$ cat src/rtl/vga_timing_if.sv
// rtl/vga_timing_if.sv - renderer and VGA pin bundle of the raster timing generator
interface vga_timing_if #(
    parameter int RGB_W = 4
);
    logic                 pix_req;
    logic [9:0]           pix_x;
    logic [9:0]           pix_y;
    logic [3*RGB_W-1:0]   rgb_in;
    logic                 frame_end;
    logic                 vga_hs;
    logic                 vga_vs;
    logic [RGB_W-1:0]     vga_r;
    logic [RGB_W-1:0]     vga_g;
    logic [RGB_W-1:0]     vga_b;

    modport master (
        output pix_req, pix_x, pix_y, frame_end, vga_hs, vga_vs, vga_r, vga_g, vga_b,
        input  rgb_in
    );

    modport slave (
        input  pix_req, pix_x, pix_y, frame_end, vga_hs, vga_vs, vga_r, vga_g, vga_b,
        output rgb_in
    );
endinterface

$ cat src/rtl/vga_timing.sv
// rtl/vga_timing.sv - 800x600@60 raster timing with pin-aligned colour and sync pipeline
module vga_timing #(
    parameter int H_VISIBLE = 800,
    parameter int H_FRONT   = 40,
    parameter int H_SYNC    = 128,
    parameter int H_BACK    = 88,
    parameter int V_VISIBLE = 600,
    parameter int V_FRONT   = 1,
    parameter int V_SYNC    = 4,
    parameter int V_BACK    = 23,
    parameter int RGB_W     = 4
) (
    input  logic             clk,
    input  logic             rst,
    vga_timing_if.master     vga
);
    localparam int H_TOTAL = H_VISIBLE + H_FRONT + H_SYNC + H_BACK;
    localparam int V_TOTAL = V_VISIBLE + V_FRONT + V_SYNC + V_BACK;

    localparam logic [10:0] H_VIS      = 11'(H_VISIBLE);
    localparam logic [10:0] H_LAST     = 11'(H_TOTAL - 1);
    localparam logic [10:0] HS_FIRST   = 11'(H_VISIBLE + H_FRONT);
    localparam logic [10:0] HS_LAST    = 11'(H_VISIBLE + H_FRONT + H_SYNC - 1);
    localparam logic [9:0]  V_VIS      = 10'(V_VISIBLE);
    localparam logic [9:0]  V_LAST     = 10'(V_TOTAL - 1);
    localparam logic [9:0]  VS_FIRST   = 10'(V_VISIBLE + V_FRONT);
    localparam logic [9:0]  VS_LAST    = 10'(V_VISIBLE + V_FRONT + V_SYNC - 1);

    logic [10:0] h_cnt;
    logic [9:0]  v_cnt;
    logic        h_wrap;
    logic        active;
    logic        hs_raw;
    logic        vs_raw;
    logic        fe_raw;

    logic        hs_s1, vs_s1;
    logic        de_d, hs_s2, vs_s2;

    always_comb begin
        h_wrap = (h_cnt == H_LAST);
        active = (h_cnt < H_VIS) && (v_cnt < V_VIS);
        hs_raw = (h_cnt >= HS_FIRST) && (h_cnt <= HS_LAST);
        vs_raw = (v_cnt >= VS_FIRST) && (v_cnt <= VS_LAST);
        fe_raw = (h_cnt == 11'd0) && (v_cnt == V_VIS);
    end

    always_ff @(posedge clk or negedge rst) begin
        if (!rst) begin
            h_cnt <= '0;
            v_cnt <= '0;
        end else begin
            h_cnt <= h_wrap ? 11'd0 : h_cnt + 11'd1;
            if (h_wrap) begin
                v_cnt <= (v_cnt == V_LAST) ? 10'd0 : v_cnt + 10'd1;
            end
        end
    end

    // Three register stages: coordinates out, renderer latency, pin alignment.
    // Sync travels through the same depth so it lands on the same edge as colour.
    always_ff @(posedge clk or negedge rst) begin
        if (!rst) begin
            vga.pix_req   <= 1'b0;
            vga.pix_x     <= '0;
            vga.pix_y     <= '0;
            vga.frame_end <= 1'b0;
            hs_s1         <= 1'b0;
            vs_s1         <= 1'b0;
            de_d          <= 1'b0;
            hs_s2         <= 1'b0;
            vs_s2         <= 1'b0;
            vga.vga_r     <= '0;
            vga.vga_g     <= '0;
            vga.vga_b     <= '0;
            vga.vga_hs    <= 1'b0;
            vga.vga_vs    <= 1'b0;
        end else begin
            vga.pix_req   <= active;
            vga.pix_x     <= active ? h_cnt[9:0] : 10'd0;
            vga.pix_y     <= active ? v_cnt : 10'd0;
            vga.frame_end <= fe_raw;
            hs_s1         <= hs_raw;
            vs_s1         <= vs_raw;

            de_d          <= vga.pix_req;
            hs_s2         <= hs_s1;
            vs_s2         <= vs_s1;

            vga.vga_r     <= de_d ? vga.rgb_in[3*RGB_W-1 -: RGB_W] : '0;
            vga.vga_g     <= de_d ? vga.rgb_in[2*RGB_W-1 -: RGB_W] : '0;
            vga.vga_b     <= de_d ? vga.rgb_in[RGB_W-1 -: RGB_W]   : '0;
            vga.vga_hs    <= hs_s2;
            vga.vga_vs    <= vs_s2;
        end
    end
endmodule

$ cat src/flat_wrapper.sv
// flat-port wrapper written by rule: the top's interface ports become plain ports
module vga_timing_flat 
#(
    parameter int H_VISIBLE = 800,
    parameter int H_FRONT   = 40,
    parameter int H_SYNC    = 128,
    parameter int H_BACK    = 88,
    parameter int V_VISIBLE = 600,
    parameter int V_FRONT   = 1,
    parameter int V_SYNC    = 4,
    parameter int V_BACK    = 23,
    parameter int RGB_W     = 4
)
  (clk, rst, vga_pix_req, vga_pix_x, vga_pix_y, vga_frame_end, vga_vga_hs, vga_vga_vs, vga_vga_r, vga_vga_g, vga_vga_b, vga_rgb_in);
  vga_timing_if #(.RGB_W(RGB_W)) vga_i ();
  input  logic clk;
  input  logic rst;
  output wire logic [$bits(vga_i.pix_req)-1:0] vga_pix_req;
  output wire logic [$bits(vga_i.pix_x)-1:0] vga_pix_x;
  output wire logic [$bits(vga_i.pix_y)-1:0] vga_pix_y;
  output wire logic [$bits(vga_i.frame_end)-1:0] vga_frame_end;
  output wire logic [$bits(vga_i.vga_hs)-1:0] vga_vga_hs;
  output wire logic [$bits(vga_i.vga_vs)-1:0] vga_vga_vs;
  output wire logic [$bits(vga_i.vga_r)-1:0] vga_vga_r;
  output wire logic [$bits(vga_i.vga_g)-1:0] vga_vga_g;
  output wire logic [$bits(vga_i.vga_b)-1:0] vga_vga_b;
  input wire logic [$bits(vga_i.rgb_in)-1:0] vga_rgb_in;
  assign vga_pix_req = vga_i.pix_req;
  assign vga_pix_x = vga_i.pix_x;
  assign vga_pix_y = vga_i.pix_y;
  assign vga_frame_end = vga_i.frame_end;
  assign vga_vga_hs = vga_i.vga_hs;
  assign vga_vga_vs = vga_i.vga_vs;
  assign vga_vga_r = vga_i.vga_r;
  assign vga_vga_g = vga_i.vga_g;
  assign vga_vga_b = vga_i.vga_b;
  assign vga_i.rgb_in = vga_rgb_in;
  vga_timing #(.H_VISIBLE(H_VISIBLE), .H_FRONT(H_FRONT), .H_SYNC(H_SYNC), .H_BACK(H_BACK), .V_VISIBLE(V_VISIBLE), .V_FRONT(V_FRONT), .V_SYNC(V_SYNC), .V_BACK(V_BACK), .RGB_W(RGB_W)) u_core (.clk(clk), .rst(rst), .vga(vga_i));
endmodule
$ cat config.mk
export PLATFORM = ihp-sg13g2
export DESIGN_NAME = vga_timing_flat
export DESIGN_NICKNAME = d
export VERILOG_FILES = /design/src/rtl/vga_timing_if.sv /design/src/rtl/vga_timing.sv /design/src/flat_wrapper.sv
export SDC_FILE = /design/constraint.sdc
export NUM_CORES = 1
export LEC_CHECK = 0
export ABC_AREA = 1
export BUFFER_PORTS_ARGS = -buffer_cell sg13g2_buf_4
export CORE_UTILIZATION = 45
export CTS_BUF_LIST = sg13g2_buf_16
export CTS_CLUSTER_SIZE = 4
export DETAILED_ROUTE_END_ITERATION = 10
export HOLD_SLACK_MARGIN = 0.05
export PLACE_DENSITY = 0.76
export SLEW_MARGIN = 10
export SYNTH_ARGS = -nofsm -noshare
export SYNTH_HDL_FRONTEND = slang
export SYNTH_SLANG_ARGS = --single-unit
$ cat constraint.sdc
create_clock -name clk -period 1.3 [get_ports clk]
set_input_delay 0.065 -clock clk [delete_from_list [all_inputs] [get_ports clk]]
set_output_delay 0.065 -clock clk [all_outputs]
set_load 0.005 [all_outputs]
==> metrics.md, run 1 <==
| Metric | Value |
|---|---|
| Post-DP HPWL | `~5300 microns` |
| Placed Area | `0.00516 sq mm` |
| WP data required | `1390 ps` |
| Max-fanout violation count | `1` |
| Share of cells above drive strength 1 | `0.238` |
| Initial Utilization | `0.471` |
| Headroom to the max-slew limit | `0.913` |
| Clk buf depth | `2` |
| Unrepaired setup endpoints after global routing | `no` |
| Vias | `about 1.8k` |
| Die ar. | `0.0178 sq mm` |
| Final hold viol count | `0` |
| VDD IR-drop max | `approximately 11 mV` |
| Drt first-iter violations | `between 100 and 150` |
| Core box area | `about 0.0093 sq mm` |
| Minimum clock period | `between 1000 and 1500 ps` |
| Metal3 wire len | `about 3300 microns` |
| Syn Area/Cell | `approximately 19 sq um` |
| GPL Wtd Cong | `roughly 0.46` |
| Distinct cell type count after synthesis | `22` |
| CTS tree | `done` |
| LEAKAGE | `roughly 0.25 uW` |
| Sw Share | `0.137` |
| Die Span Y | `133 microns` |
| Maxcap violations | `0` |
| Clock skew | `between 3 and 4 ps` |
| Final ANT Viol Nets | `0` |
| CP Launch Type | `flip-flop` |
| Total Routing Usage GR | `0.0611` |
| Initial antenna violation count | `0` |
| Die width | `approximately 130 microns` |
| Cell area after layout | `just over 0.006 sq mm` |
| Cell Pwr Density | `~840 mW/mm^2` |
| Sink Count | `62` |
| DRT Metal2 WL | `approximately 4000 microns` |
| Comb power frac | `0.021` |
| DR pass1 iterations | `4` |
| Fmax | `about 840 MHz` |
| Synth Flop Type | `dfrbpq_1` |
| Mapped Area | `about 0.0044 sq mm` |
| CTS buffer count | `17` |
| Drt drc | `0` |
| Vias/cell | `approximately 5.4` |
| Switch Pwr | `~700 uW` |
| CP arrival | `~1300 ps` |
| Clk pwr share | `0.488` |
| Fin Setup TNS | `0 ps` |
| Worst-path clk slew | `approximately 20 ps` |
| CTS root buf | `buf_16` |
| GRT Residual Overflow | `0` |
| Routed wire per std cell | `approximately 23 microns` |
| Setup violators final | `0` |
| Largest net degree at the start of global routing | `17` |
| Worst slew pin tran | `~220 ps` |
| Routed wl Metal4 | `107 microns` |
| # nets final | `approximately 340` |
| Worst setup EP type | `flip-flop` |
| Failing checks | `fanout limit` |
| H-tree Lvls | `4` |
| Setup CP Type | `flip-flop to flip-flop` |
| Synth warn | `1` |
| PortBufs | `a little under 50` |
| Hold crit path type | `input pin to asynchronous set/reset pin` |
| First-pass GRT wire length | `11800 microns` |
| Final worst path period share | `0.915` |
| Post-synthesis cell count | `roughly 230` |
| Synth Register Bits | `62` |
| Fraction of the yosys area taken by sequential cells | `0.696` |
| Worst skew pair latency | `between 200 and 250 ps` |
| Count of final max-slew check failures | `0` |
| Seq pwr share | `0.491` |
| Cell Int Power | `around 4500 uW` |
| Layout overhead on the synthesized area | `41.8%` |
| Status | `finished with violations` |
| N_diodes | `0` |
| Peak fanout along the critical path | `5` |
| Mapped Nets | `between 200 and 250` |
| Routed WL | `~7500 microns` |
| Worst R2R Setup Slack | `roughly 110 ps` |
| TAP cells | `0` |
| I/O pin total | `50` |
| Rows | `25` |
| Number of global-route vias before repair | `~1.8k` |
| Top routing layer in use | `Metal4` |
## cell usage in the layout (no fill, tap or decap), drive strengths merged
cell         Yosys  routed
nor2b            7       7
o21ai            6       6
dlygate4sd3      0      12
or2              1       1
nand3b           2       2
nor4             1       1
nor2            37      37
nor3             5       5
a21oi            6       6
buf              4      86
nand3            9       9
dfrbpq          62      62
xnor2            8       8
a22oi            1       1
nand2           31      31
and2             1       1
inv             41      43
nand2b           2       2
nand4            4       4
## worst max-delay path: stages, from the launching register on
cell	delay [ps]
dfrbpq_1	210
nand2_1	160
nor2_1	130
nand2b_1	100
nor3_2	180
buf_1	120
inv_1	40
o21ai_1	80
nor2_1	50
## per-stage QoR
stage	hold slack (ps)	util	instances	total power, uW	setup slack [ps]
floorplan	144	-	228	2590	254
global placement	185	0.558	289	2660	155
detailed placement	186	0.558	289	2670	123
CTS	62.0	0.664	320	5250	92.2
global route	57.1	0.668	324	5330	1.37
finish	68.4	0.668	324	5220	111
## worst paths after layout
kind	startpoint	endpoint	cells after the start
worst max register to register	u_core.v_cnt[1]$_DFFE_PN0P_	u_core.v_cnt[6]$_DFFE_PN0P_	8
worst min register to register	u_core.vs_s1$_DFF_PN0_	u_core.vs_s2$_DFF_PN0_	0
worst max-delay path	u_core.v_cnt[1]$_DFFE_PN0P_	u_core.v_cnt[6]$_DFFE_PN0P_	8
min in group clk	u_core.vs_s1$_DFF_PN0_	u_core.vs_s2$_DFF_PN0_	0
worst min-delay path	rst	u_core.vga.pix_x[9]$_DFF_PN0_	1
max in group asynchronous	rst	u_core.vga.vga_b[2]$_DFF_PN0_	3
## registers in the layout (all words and copies together), names as in the netlist, 4 cells and up
name	count
u_core.v_cnt	10
u_core.vga.pix_x	10
u_core.vga.vga_b	4
u_core.vga.vga_g	4
u_core.vga.vga_r	4
u_core.h_cnt	11
u_core.vga.pix_y	10
## synth_stat cells, drive strengths merged, types with 2 or more instances
cell type | n | area (sq um)
nor3 | 5 | 67.1
nor2b | 7 | 70.8
nand3b | 2 | 25.4
xnor2 | 8 | 116
nand2 | 31 | 229
a21oi | 6 | 54.4
nor2 | 37 | 272
nand3 | 9 | 81.6
nand4 | 4 | 43.5
o21ai | 6 | 54.4
buf | 4 | 29.0
nand2b | 2 | 18.1
inv | 41 | 223
dfrbpq | 62 | 3040
## per-layer routing
| layer | vias up | GRT usage |
|---|---|---|
| Metal4 | 0 | 0 |
| Metal5 | - | 0 |
| Metal3 | 22 | 0.0966 |
| Metal1 | 943 | - |
| Metal2 | 788 | 0.155 |
## final cells by class
cell class / instances / area, sq um
clock buffer: 17 / 771
fill: 416 / 3070
multi-input combinational: 121 / 1070
inverter: 41 / 223
clock inverter: 2 / 10.9
sequential: 62 / 3040
timing repair buffer: 81 / 1070
## timing repair
| item | 4_1_cts | 5_1_grt |
|---|---|---|
| setup buffers | 0 | 4 |
| endpoints found under the setup margin | 0 | 6 |
| endpoints found under the hold margin | 12 | 0 |
| hold buffers | 12 | 0 |
| resized for setup | 0 | 0 |
## logic make-up after synthesis
kind of cell           share of synthesized area
AND/OR/NAND/NOR                            0.192
flip-flops                                 0.696
buffers and inverters                     0.0578
AO/OA/AOI/OAI                             0.0274
XOR/XNOR                                  0.0266
## power groups by stage
stage | registers (uW) | clock network [uW] | logic, uW
finish | 2570 | 2550 | 108
global route | 2570 | 2650 | 118
CTS | 2560 | 2570 | 108
detailed placement | 2580 | 0 | 83.7
global placement | 2580 | 0 | 81.6
floorplan | 2580 | 0 | 7.07
(Power assumes the default switching activity.)
==> run 2: changes to the inputs <==
--- a/config.mk
+++ b/config.mk
@@ -7,12 +7,14 @@
 export LEC_CHECK = 0
 export ABC_AREA = 1
 export BUFFER_PORTS_ARGS = -buffer_cell sg13g2_buf_4
-export CORE_UTILIZATION = 45
+export CORE_ASPECT_RATIO = 1.4
+export CORE_UTILIZATION = 30
 export CTS_BUF_LIST = sg13g2_buf_16
+export CTS_CLUSTER_DIAMETER = 80
 export CTS_CLUSTER_SIZE = 4
 export DETAILED_ROUTE_END_ITERATION = 10
 export HOLD_SLACK_MARGIN = 0.05
-export PLACE_DENSITY = 0.76
+export PLACE_DENSITY = 0.56
 export SLEW_MARGIN = 10
 export SYNTH_ARGS = -nofsm -noshare
 export SYNTH_HDL_FRONTEND = slang
==> run 2 against run 1 <==
Compared with the run above:
- the run still ends with fanout limit unresolved
- routed wire length is 5.4% lower
- setup slack better by 54 ps
- register-to-register slack better by 50 ps
- utilization is 23 points lower
- first-iteration DRC count is 40% lower
- critical endpoint is now u_core.v_cnt[5]$_DFFE_PN0P_
==> metrics.md, run 2 (synthesis results as in run 1) <==
| Metric | Value |
|---|---|
| Status | `finished with violations (unchanged)` |
| Failing checks | `fanout limit (unchanged)` |
| Headroom to the max-slew limit | `0.912 (was 0.913)` |
| Reg area | `0.00304 sq mm (unchanged)` |
| DR pass1 iterations | `4 (unchanged)` |
| Routed wire per std cell | `21.8 microns (was 23.1 microns)` |
| Final worst path period share | `0.873 (was 0.915)` |
| Worst R2R Setup Slack | `160 ps (was 110 ps)` |
| Initial antenna violation count | `0 (unchanged)` |
| Max-fanout violation count | `1 (unchanged)` |
| Maxcap violations | `0 (unchanged)` |
| Seq pwr share | `0.490 (was 0.491)` |
| RR Startpoint | `u_core.h_cnt[10]$_DFF_PN0_ (was u_core.v_cnt[1]$_DFFE_PN0P_)` |
| Sw Share | `0.138 (was 0.137)` |
| Initial Utilization | `0.308 (was 0.471)` |
| Final worst slack | `165 ps (was 111 ps)` |
| Hold Path End | `u_core.vs_s2$_DFF_PN0_` |
| VDD IR-drop max | `8.58 mV (was 10.6 mV)` |
| Fmax | `881 MHz (was 841 MHz)` |
| Placed cell count | `292 (was 289)` |
| CP arrival | `1220 ps (was 1280 ps)` |
| Setup CP Type | `flip-flop to flip-flop (unchanged)` |
| Drt first-iter violations | `61 (was 101)` |
| Minimum clock period | `1140 ps (was 1190 ps)` |
| Sink Count | `62 (unchanged)` |
| Count of final max-slew check failures | `0 (unchanged)` |
| Die width | `137 microns (was 133 microns)` |
| Hold crit path type | `flip-flop to flip-flop (was input pin to asynchronous set/reset pin)` |
| Comb power frac | `0.020 (was 0.021)` |
| LEAKAGE | `0.549 uW (was 0.251 uW)` |
| Total Routing Usage GR | `0.0446 (was 0.0611)` |
| Commonest cells after routing, fill and taps aside | `62 x dfrbpq_1, 50 x buf_4, 43 x inv_1 (was 62 x dfrbpq_1, 51 x buf_4, 43 x inv_1)` |
| Metal3 wire len | `3050 microns (was 3340 microns)` |
| Peak fanout along the critical path | `5 (unchanged)` |
| CTS buffer count | `17 (unchanged)` |
| N_diodes | `0 (unchanged)` |
| Rows | `37 (was 25)` |
| Worst skew pair latency | `210 ps (about the same)` |
| Core box area | `0.0142 sq mm (was 0.00925 sq mm)` |
| CP Launch Type | `flip-flop (unchanged)` |
| GRT Residual Overflow | `0 (unchanged)` |
| TAP cells | `0 (unchanged)` |
| Die Span Y | `178 microns (was 133 microns)` |
| Pre-CTS setup slack | `142 ps (was 123 ps)` |
| GPL Wtd Cong | `0.510 (was 0.455)` |
| Vias | `1686 (was 1753)` |
| Clock skew | `3.66 ps (was 3.29 ps)` |
| Cell Int Power | `4510 uW (about the same)` |
| Fin Setup TNS | `0 ps (unchanged)` |
| First-pass GRT wire length | `11500 microns (was 11800 microns)` |
| Commonest non-fill, non-tap cell in the layout | `dfrbpq_1 (unchanged)` |
| Footprint of the multi-input gates | `0.00107 sq mm (unchanged)` |
| PortBufs | `49 (unchanged)` |
| Final ANT Viol Nets | `0 (unchanged)` |
| Largest net degree at the start of global routing | `17 (unchanged)` |
| Routed wl Metal4 | `44 microns (was 107 microns)` |
| Fin cells | `325 (was 324)` |
| WP data required | `1390 ps (about the same)` |
| Drt drc | `0 (unchanged)` |
| Vias/cell | `5.19 (was 5.41)` |
| Share of cells above drive strength 1 | `0.237 (was 0.238)` |
| Clk pwr share | `0.489 (was 0.488)` |
| Cell Pwr Density | `844 mW/mm^2 (was 845 mW/mm^2)` |
| Clk buf depth | `2 (unchanged)` |
| Number of global-route vias before repair | `1783 (was 1777)` |
| Die ar. | `0.0243 sq mm (was 0.0178 sq mm)` |
| CTS root buf | `buf_16 (unchanged)` |
| Unrepaired setup endpoints after global routing | `no (unchanged)` |
| Layout overhead on the synthesized area | `42.1% (was 41.8%)` |
| Post-DP HPWL | `5240 microns (was 5250 microns)` |
| Worst setup EP type | `flip-flop (unchanged)` |
| Worst slew pin tran | `220 ps (was 218 ps)` |
| Post-CTS Resized | `0 (unchanged)` |
| R2R cell count | `9 (was 8)` |
| DRT Metal2 WL | `4000 microns (was 4050 microns)` |
| Most flop-heavy register | `u_core.h_cnt (unchanged)` |
| Final hold viol count | `0 (unchanged)` |
| H-tree Lvls | `4 (unchanged)` |
| Worst hold stages | `0` |
| Worst-path clk slew | `20 ps (about the same)` |
| CTS tree | `done (unchanged)` |
| Fillers | `837 (was 416)` |
| I/O pin total | `50 (unchanged)` |
| Routed WL | `7090 microns (was 7500 microns)` |
| RR Endpoint | `u_core.v_cnt[5]$_DFFE_PN0P_ (was u_core.v_cnt[6]$_DFFE_PN0P_)` |
| Worst hold start | `u_core.vs_s1$_DFF_PN0_` |
| # nets final | `339 (was 338)` |
| Setup violators final | `0 (unchanged)` |
| Switch Pwr | `720 uW (was 713 uW)` |
| Max reg flops | `11 (unchanged)` |
-- run 2: how the worst max path moves through the flow --
stage | startpoint | end | slack (ps) | depth (start not counted)
4_1_cts | u_core.h_cnt[0]$_DFF_PN0_ | u_core.v_cnt[5]$_DFFE_PN0P_ | 130 | 9
3_3_place_gp | u_core.h_cnt[1]$_DFF_PN0_ | u_core.v_cnt[5]$_DFFE_PN0P_ | 150 | 9
2_1_floorplan | u_core.h_cnt[1]$_DFF_PN0_ | u_core.v_cnt[5]$_DFFE_PN0P_ | 250 | 9
3_5_place_dp | u_core.h_cnt[0]$_DFF_PN0_ | u_core.v_cnt[5]$_DFFE_PN0P_ | 140 | 9
5_1_grt | u_core.h_cnt[10]$_DFF_PN0_ | u_core.v_cnt[5]$_DFFE_PN0P_ | 60 | 9
6_report | u_core.h_cnt[10]$_DFF_PN0_ | u_core.v_cnt[5]$_DFFE_PN0P_ | 160 | 9
-- run 2: critical path, stage by stage (launching register included) --
cell and delay [ps]:
dfrbpq_1 210, inv_1 70, nor2_1 60, nand3_1 180, nor2_2 110, inv_1 90, nor2b_2 90, and2_1 110
nor2_1 40, nor2_1 50
-- run 2: layer usage --
| layer | GRT usage | part of all wire | up-vias |
|---|---|---|---|
| Metal1 | - | - | 945 |
| Metal2 | 0.119 | 0.56 | 731 |
| Metal3 | 0.0667 | 0.43 | 10 |
| Metal4 | 0 | 0.0062 | 0 |
| Metal5 | 0 | 0 | - |
-- run 2: metrics by stage --
| step | hold WS (ps) | cell area [sq um] | total power [uW] | utilization |
|---|---|---|---|---|
| detailed placement | 184 | 5190 | 2670 | 0.366 |
| global placement | 184 | 5190 | 2670 | 0.366 |
| global route | 193 | 6200 | 5370 | 0.437 |
| CTS | 61.0 | 6170 | 5270 | 0.435 |
| floorplan | 144 | 4360 | 2590 | - |
| finish | 189 | 6200 | 5230 | 0.437 |
-- run 2: what timing repair did --
| action | in CTS | in global routing |
|---|---|---|
| endpoints found under the setup margin | 0 | 1 |
| hold buffers | 12 | 1 |
| hold endpoints to repair | 12 | 1 |
| setup buffers | 0 | 1 |
-- run 2: layout make-up --
cell class,instances,area share
clock inverter,2,0.00176
clock buffer,17,0.124
multi-input combinational,121,0.173
timing repair buffer,82,0.175
sequential,62,0.490
inverter,41,0.0360
-- run 2: power groups by stage --
stage	Clock, uW	Combinational, uW	Sequential (uW)
3_5_place_dp	0	84.2	2580
2_1_floorplan	0	7.07	2580
4_1_cts	2600	107	2560
6_report	2560	106	2560
5_1_grt	2690	117	2560
3_3_place_gp	0	83.2	2580
==> run 3: changes to the inputs <==
--- a/config.mk
+++ b/config.mk
@@ -15,6 +15,7 @@
 export DETAILED_ROUTE_END_ITERATION = 10
 export HOLD_SLACK_MARGIN = 0.05
 export PLACE_DENSITY = 0.56
+export REMOVE_ABC_BUFFERS = 1
 export SLEW_MARGIN = 10
 export SYNTH_ARGS = -nofsm -noshare
 export SYNTH_HDL_FRONTEND = slang
==> run 3 against run 2 <==
Compared with the run above:
- the run still ends with fanout limit unresolved
- register-to-register slack lost 99 ps
- via count grew 2.7%
- setup slack lost 99 ps
- final area grew 1.7%
- critical path depth grew 3
- routed wire length grew 6.1%
- largest cell class unchanged
==> metrics.md, run 3 (synthesis results as in run 1) <==
| Metric | Value |
|---|---|
| Peak fanout along the critical path | `5 (unchanged)` |
| WP data required | `1380 ps (was 1390 ps)` |
| Worst-path clk slew | `20 ps (about the same)` |
| Max reg flops | `11 (unchanged)` |
| CTS buffer count | `17 (unchanged)` |
| Top Family by Delay on Critical Path | `buffers and inverters (was simple AND/OR/NAND/NOR gates)` |
| DR pass1 iterations | `4 (unchanged)` |
| Commonest cells after routing, fill and taps aside | `62 x dfrbpq_1, 51 x buf_4, 42 x inv_1 (was 62 x dfrbpq_1, 50 x buf_4, 43 x inv_1)` |
| Max-fanout violation count | `1 (unchanged)` |
| Cell area after layout | `0.00630 sq mm (was 0.00620 sq mm)` |
| Minimum clock period | `1230 ps (was 1140 ps)` |
| Routed WL | `7520 microns (was 7090 microns)` |
| Worst slew pin tran | `222 ps (was 220 ps)` |
| Worst setup EP type | `flip-flop (unchanged)` |
| CP bufs+invs | `8 (was 2)` |
| CTS tree | `done (unchanged)` |
| Final ANT Viol Nets | `0 (unchanged)` |
| CP arrival | `1310 ps (was 1220 ps)` |
| Largest net degree at the start of global routing | `17 (unchanged)` |
| Worst skew pair latency | `210 ps (about the same)` |
| H-tree Lvls | `4 (unchanged)` |
| Count of final max-slew check failures | `0 (unchanged)` |
| Core box area | `0.0142 sq mm (unchanged)` |
| TAP cells | `0 (unchanged)` |
| Hold crit path type | `flip-flop to flip-flop (unchanged)` |
| Vias/cell | `5.15 (was 5.19)` |
| Ordered list of cells on the worst path | `inv_1, nor2_1, nand3_1, buf_1, buf_1, buf_1, buf_1, buf_1, buf_1, buf_1, nand2_1, a21oi_1 (was inv_1, nor2_1, nand3_1, nor2_2, inv_1, nor2b_2, and2_1, nor2_1, nor2_1)` |
| Initial Utilization | `0.308 (unchanged)` |
| GRT Residual Overflow | `0 (unchanged)` |
| Maxcap violations | `0 (unchanged)` |
| Setup violators final | `0 (unchanged)` |
| Placed Area | `0.00523 sq mm (was 0.00519 sq mm)` |
| First-pass GRT wire length | `12300 microns (was 11500 microns)` |
| Status | `finished with violations (unchanged)` |
| Initial antenna violation count | `0 (unchanged)` |
| Setup CP Type | `flip-flop to flip-flop (unchanged)` |
| CP Launch Type | `flip-flop (unchanged)` |
| I/O pin total | `50 (unchanged)` |
| VDD IR-drop max | `17.6 mV (was 8.58 mV)` |
| Final worst path period share | `0.950 (was 0.873)` |
| Metal2 Usage GRT | `0.133 (was 0.119)` |
| Worst path slowest cell | `dfrbpq_1 (unchanged)` |
| Top Usage Layer GRT | `Metal2 (unchanged)` |
| LEAKAGE | `0.547 uW (was 0.549 uW)` |
| Slowest Stage Delay on Critical Path | `210 ps (about the same)` |
| Routed wire per std cell | `22.4 microns (was 21.8 microns)` |
| Number of global-route vias before repair | `1820 (was 1783)` |
| GPL Wtd Cong | `0.497 (was 0.510)` |
| Fmax | `810 MHz (was 881 MHz)` |
| Die width | `137 microns (unchanged)` |
| Most flop-heavy register | `u_core.h_cnt (unchanged)` |
| Post-DP HPWL | `5560 microns (was 5240 microns)` |
| Most Frequent Cell on Critical Path | `buf_1 (was nor2_1)` |
| Drt drc | `0 (unchanged)` |
| Cell Pwr Density | `828 mW/mm^2 (was 844 mW/mm^2)` |
| Sink Count | `62 (unchanged)` |
| GRT Metal4 Usage | `0 (unchanged)` |
| CTS root buf | `buf_16 (unchanged)` |
| Layout overhead on the synthesized area | `44.4% (was 42.1%)` |
| Failing checks | `fanout limit (unchanged)` |
| Share of cells above drive strength 1 | `0.235 (was 0.237)` |
| Vias | `1731 (was 1686)` |
| Rows | `37 (unchanged)` |
| N_diodes | `0 (unchanged)` |
| Commonest non-fill, non-tap cell in the layout | `dfrbpq_1 (unchanged)` |
| Die Span Y | `178 microns (unchanged)` |
| Routed wl Metal4 | `87 microns (was 44 microns)` |
| PortBufs | `49 (unchanged)` |
| DRT Metal2 WL | `4560 microns (was 4000 microns)` |
| Fillers | `821 (was 837)` |
| Headroom to the max-slew limit | `0.912 (about the same)` |
| Clock skew | `6.98 ps (was 3.66 ps)` |
| Worst hold slack | `190 ps (was 189 ps)` |
| GRT Metal3 Usage | `0.0633 (was 0.0667)` |
| Clk buf depth | `2 (unchanged)` |
| # nets final | `350 (was 339)` |
| Die ar. | `0.0243 sq mm (unchanged)` |
| Fin Setup TNS | `0 ps (unchanged)` |
| Drt first-iter violations | `95 (was 61)` |
| Worst R2R Setup Slack | `70 ps (was 160 ps)` |
| Total Routing Usage GR | `0.0466 (was 0.0446)` |
| Final hold viol count | `0 (unchanged)` |
| Metal3 wire len | `2880 microns (was 3050 microns)` |
==> run 3: layout make-up <==
| class | count | area (sq um) | area share |
|---|---|---|---|
| Multi-Input combinational cell | 121 | 1070 | 0.170 |
| Clock buffer | 17 | 771 | 0.122 |
| Inverter | 41 | 225 | 0.0357 |
| Clock inverter | 2 | 10.9 | 0.00173 |
| Timing Repair Buffer | 93 | 1180 | 0.188 |
| Sequential cell | 62 | 3040 | 0.482 |
==> run 3: per-stage QoR <==
stage                     power [uW]  setup slack (ps)   util  instances
after floorplan                 2590               254      -        224
after global placement          2670              97.3  0.369        295
after detailed placement        2670              89.6  0.369        295
after CTS                       5260              64.4  0.438        326
after global routing            5350             -63.1  0.445        336
final                           5220              65.4  0.445        336
==> run 3: layer usage <==
layer | vias up | share of wire
Metal1 | 974 | -
Metal2 | 740 | 0.61
Metal3 | 17 | 0.38
Metal4 | 0 | 0.012
Metal5 | - | 0
==> run 3: worst paths after layout <==
| path | start | end | cells past startpoint |
|---|---|---|---|
| hold reg to reg | u_core.hs_s2$_DFF_PN0_ | u_core.vga.vga_hs$_DFF_PN0_ | 0 |
| hold / removal | u_core.hs_s2$_DFF_PN0_ | u_core.vga.vga_hs$_DFF_PN0_ | 0 |
| setup reg to reg | u_core.h_cnt[10]$_DFF_PN0_ | u_core.h_cnt[5]$_DFF_PN0_ | 12 |
| setup / recovery | u_core.h_cnt[10]$_DFF_PN0_ | u_core.h_cnt[5]$_DFF_PN0_ | 12 |
| min in group asynchronous | rst | u_core.h_cnt[6]$_DFF_PN0_ | 2 |
| max in group asynchronous | rst | u_core.vga.pix_y[4]$_DFF_PN0_ | 4 |
==> run 3: timing repair <==
action | CTS | global route
hold buffers | 12 | 1
hold endpoints to repair | 12 | 1
setup endpoints to repair | 0 | 2
resized for setup | 0 | 1
setup buffers | 0 | 9
==> run 3: power by group <==
part / switching, uW / internal (uW)
clock network: 658 / 1880
logic: 42.9 / 65.7
registers: 3.56 / 2560
total: 705 / 4510
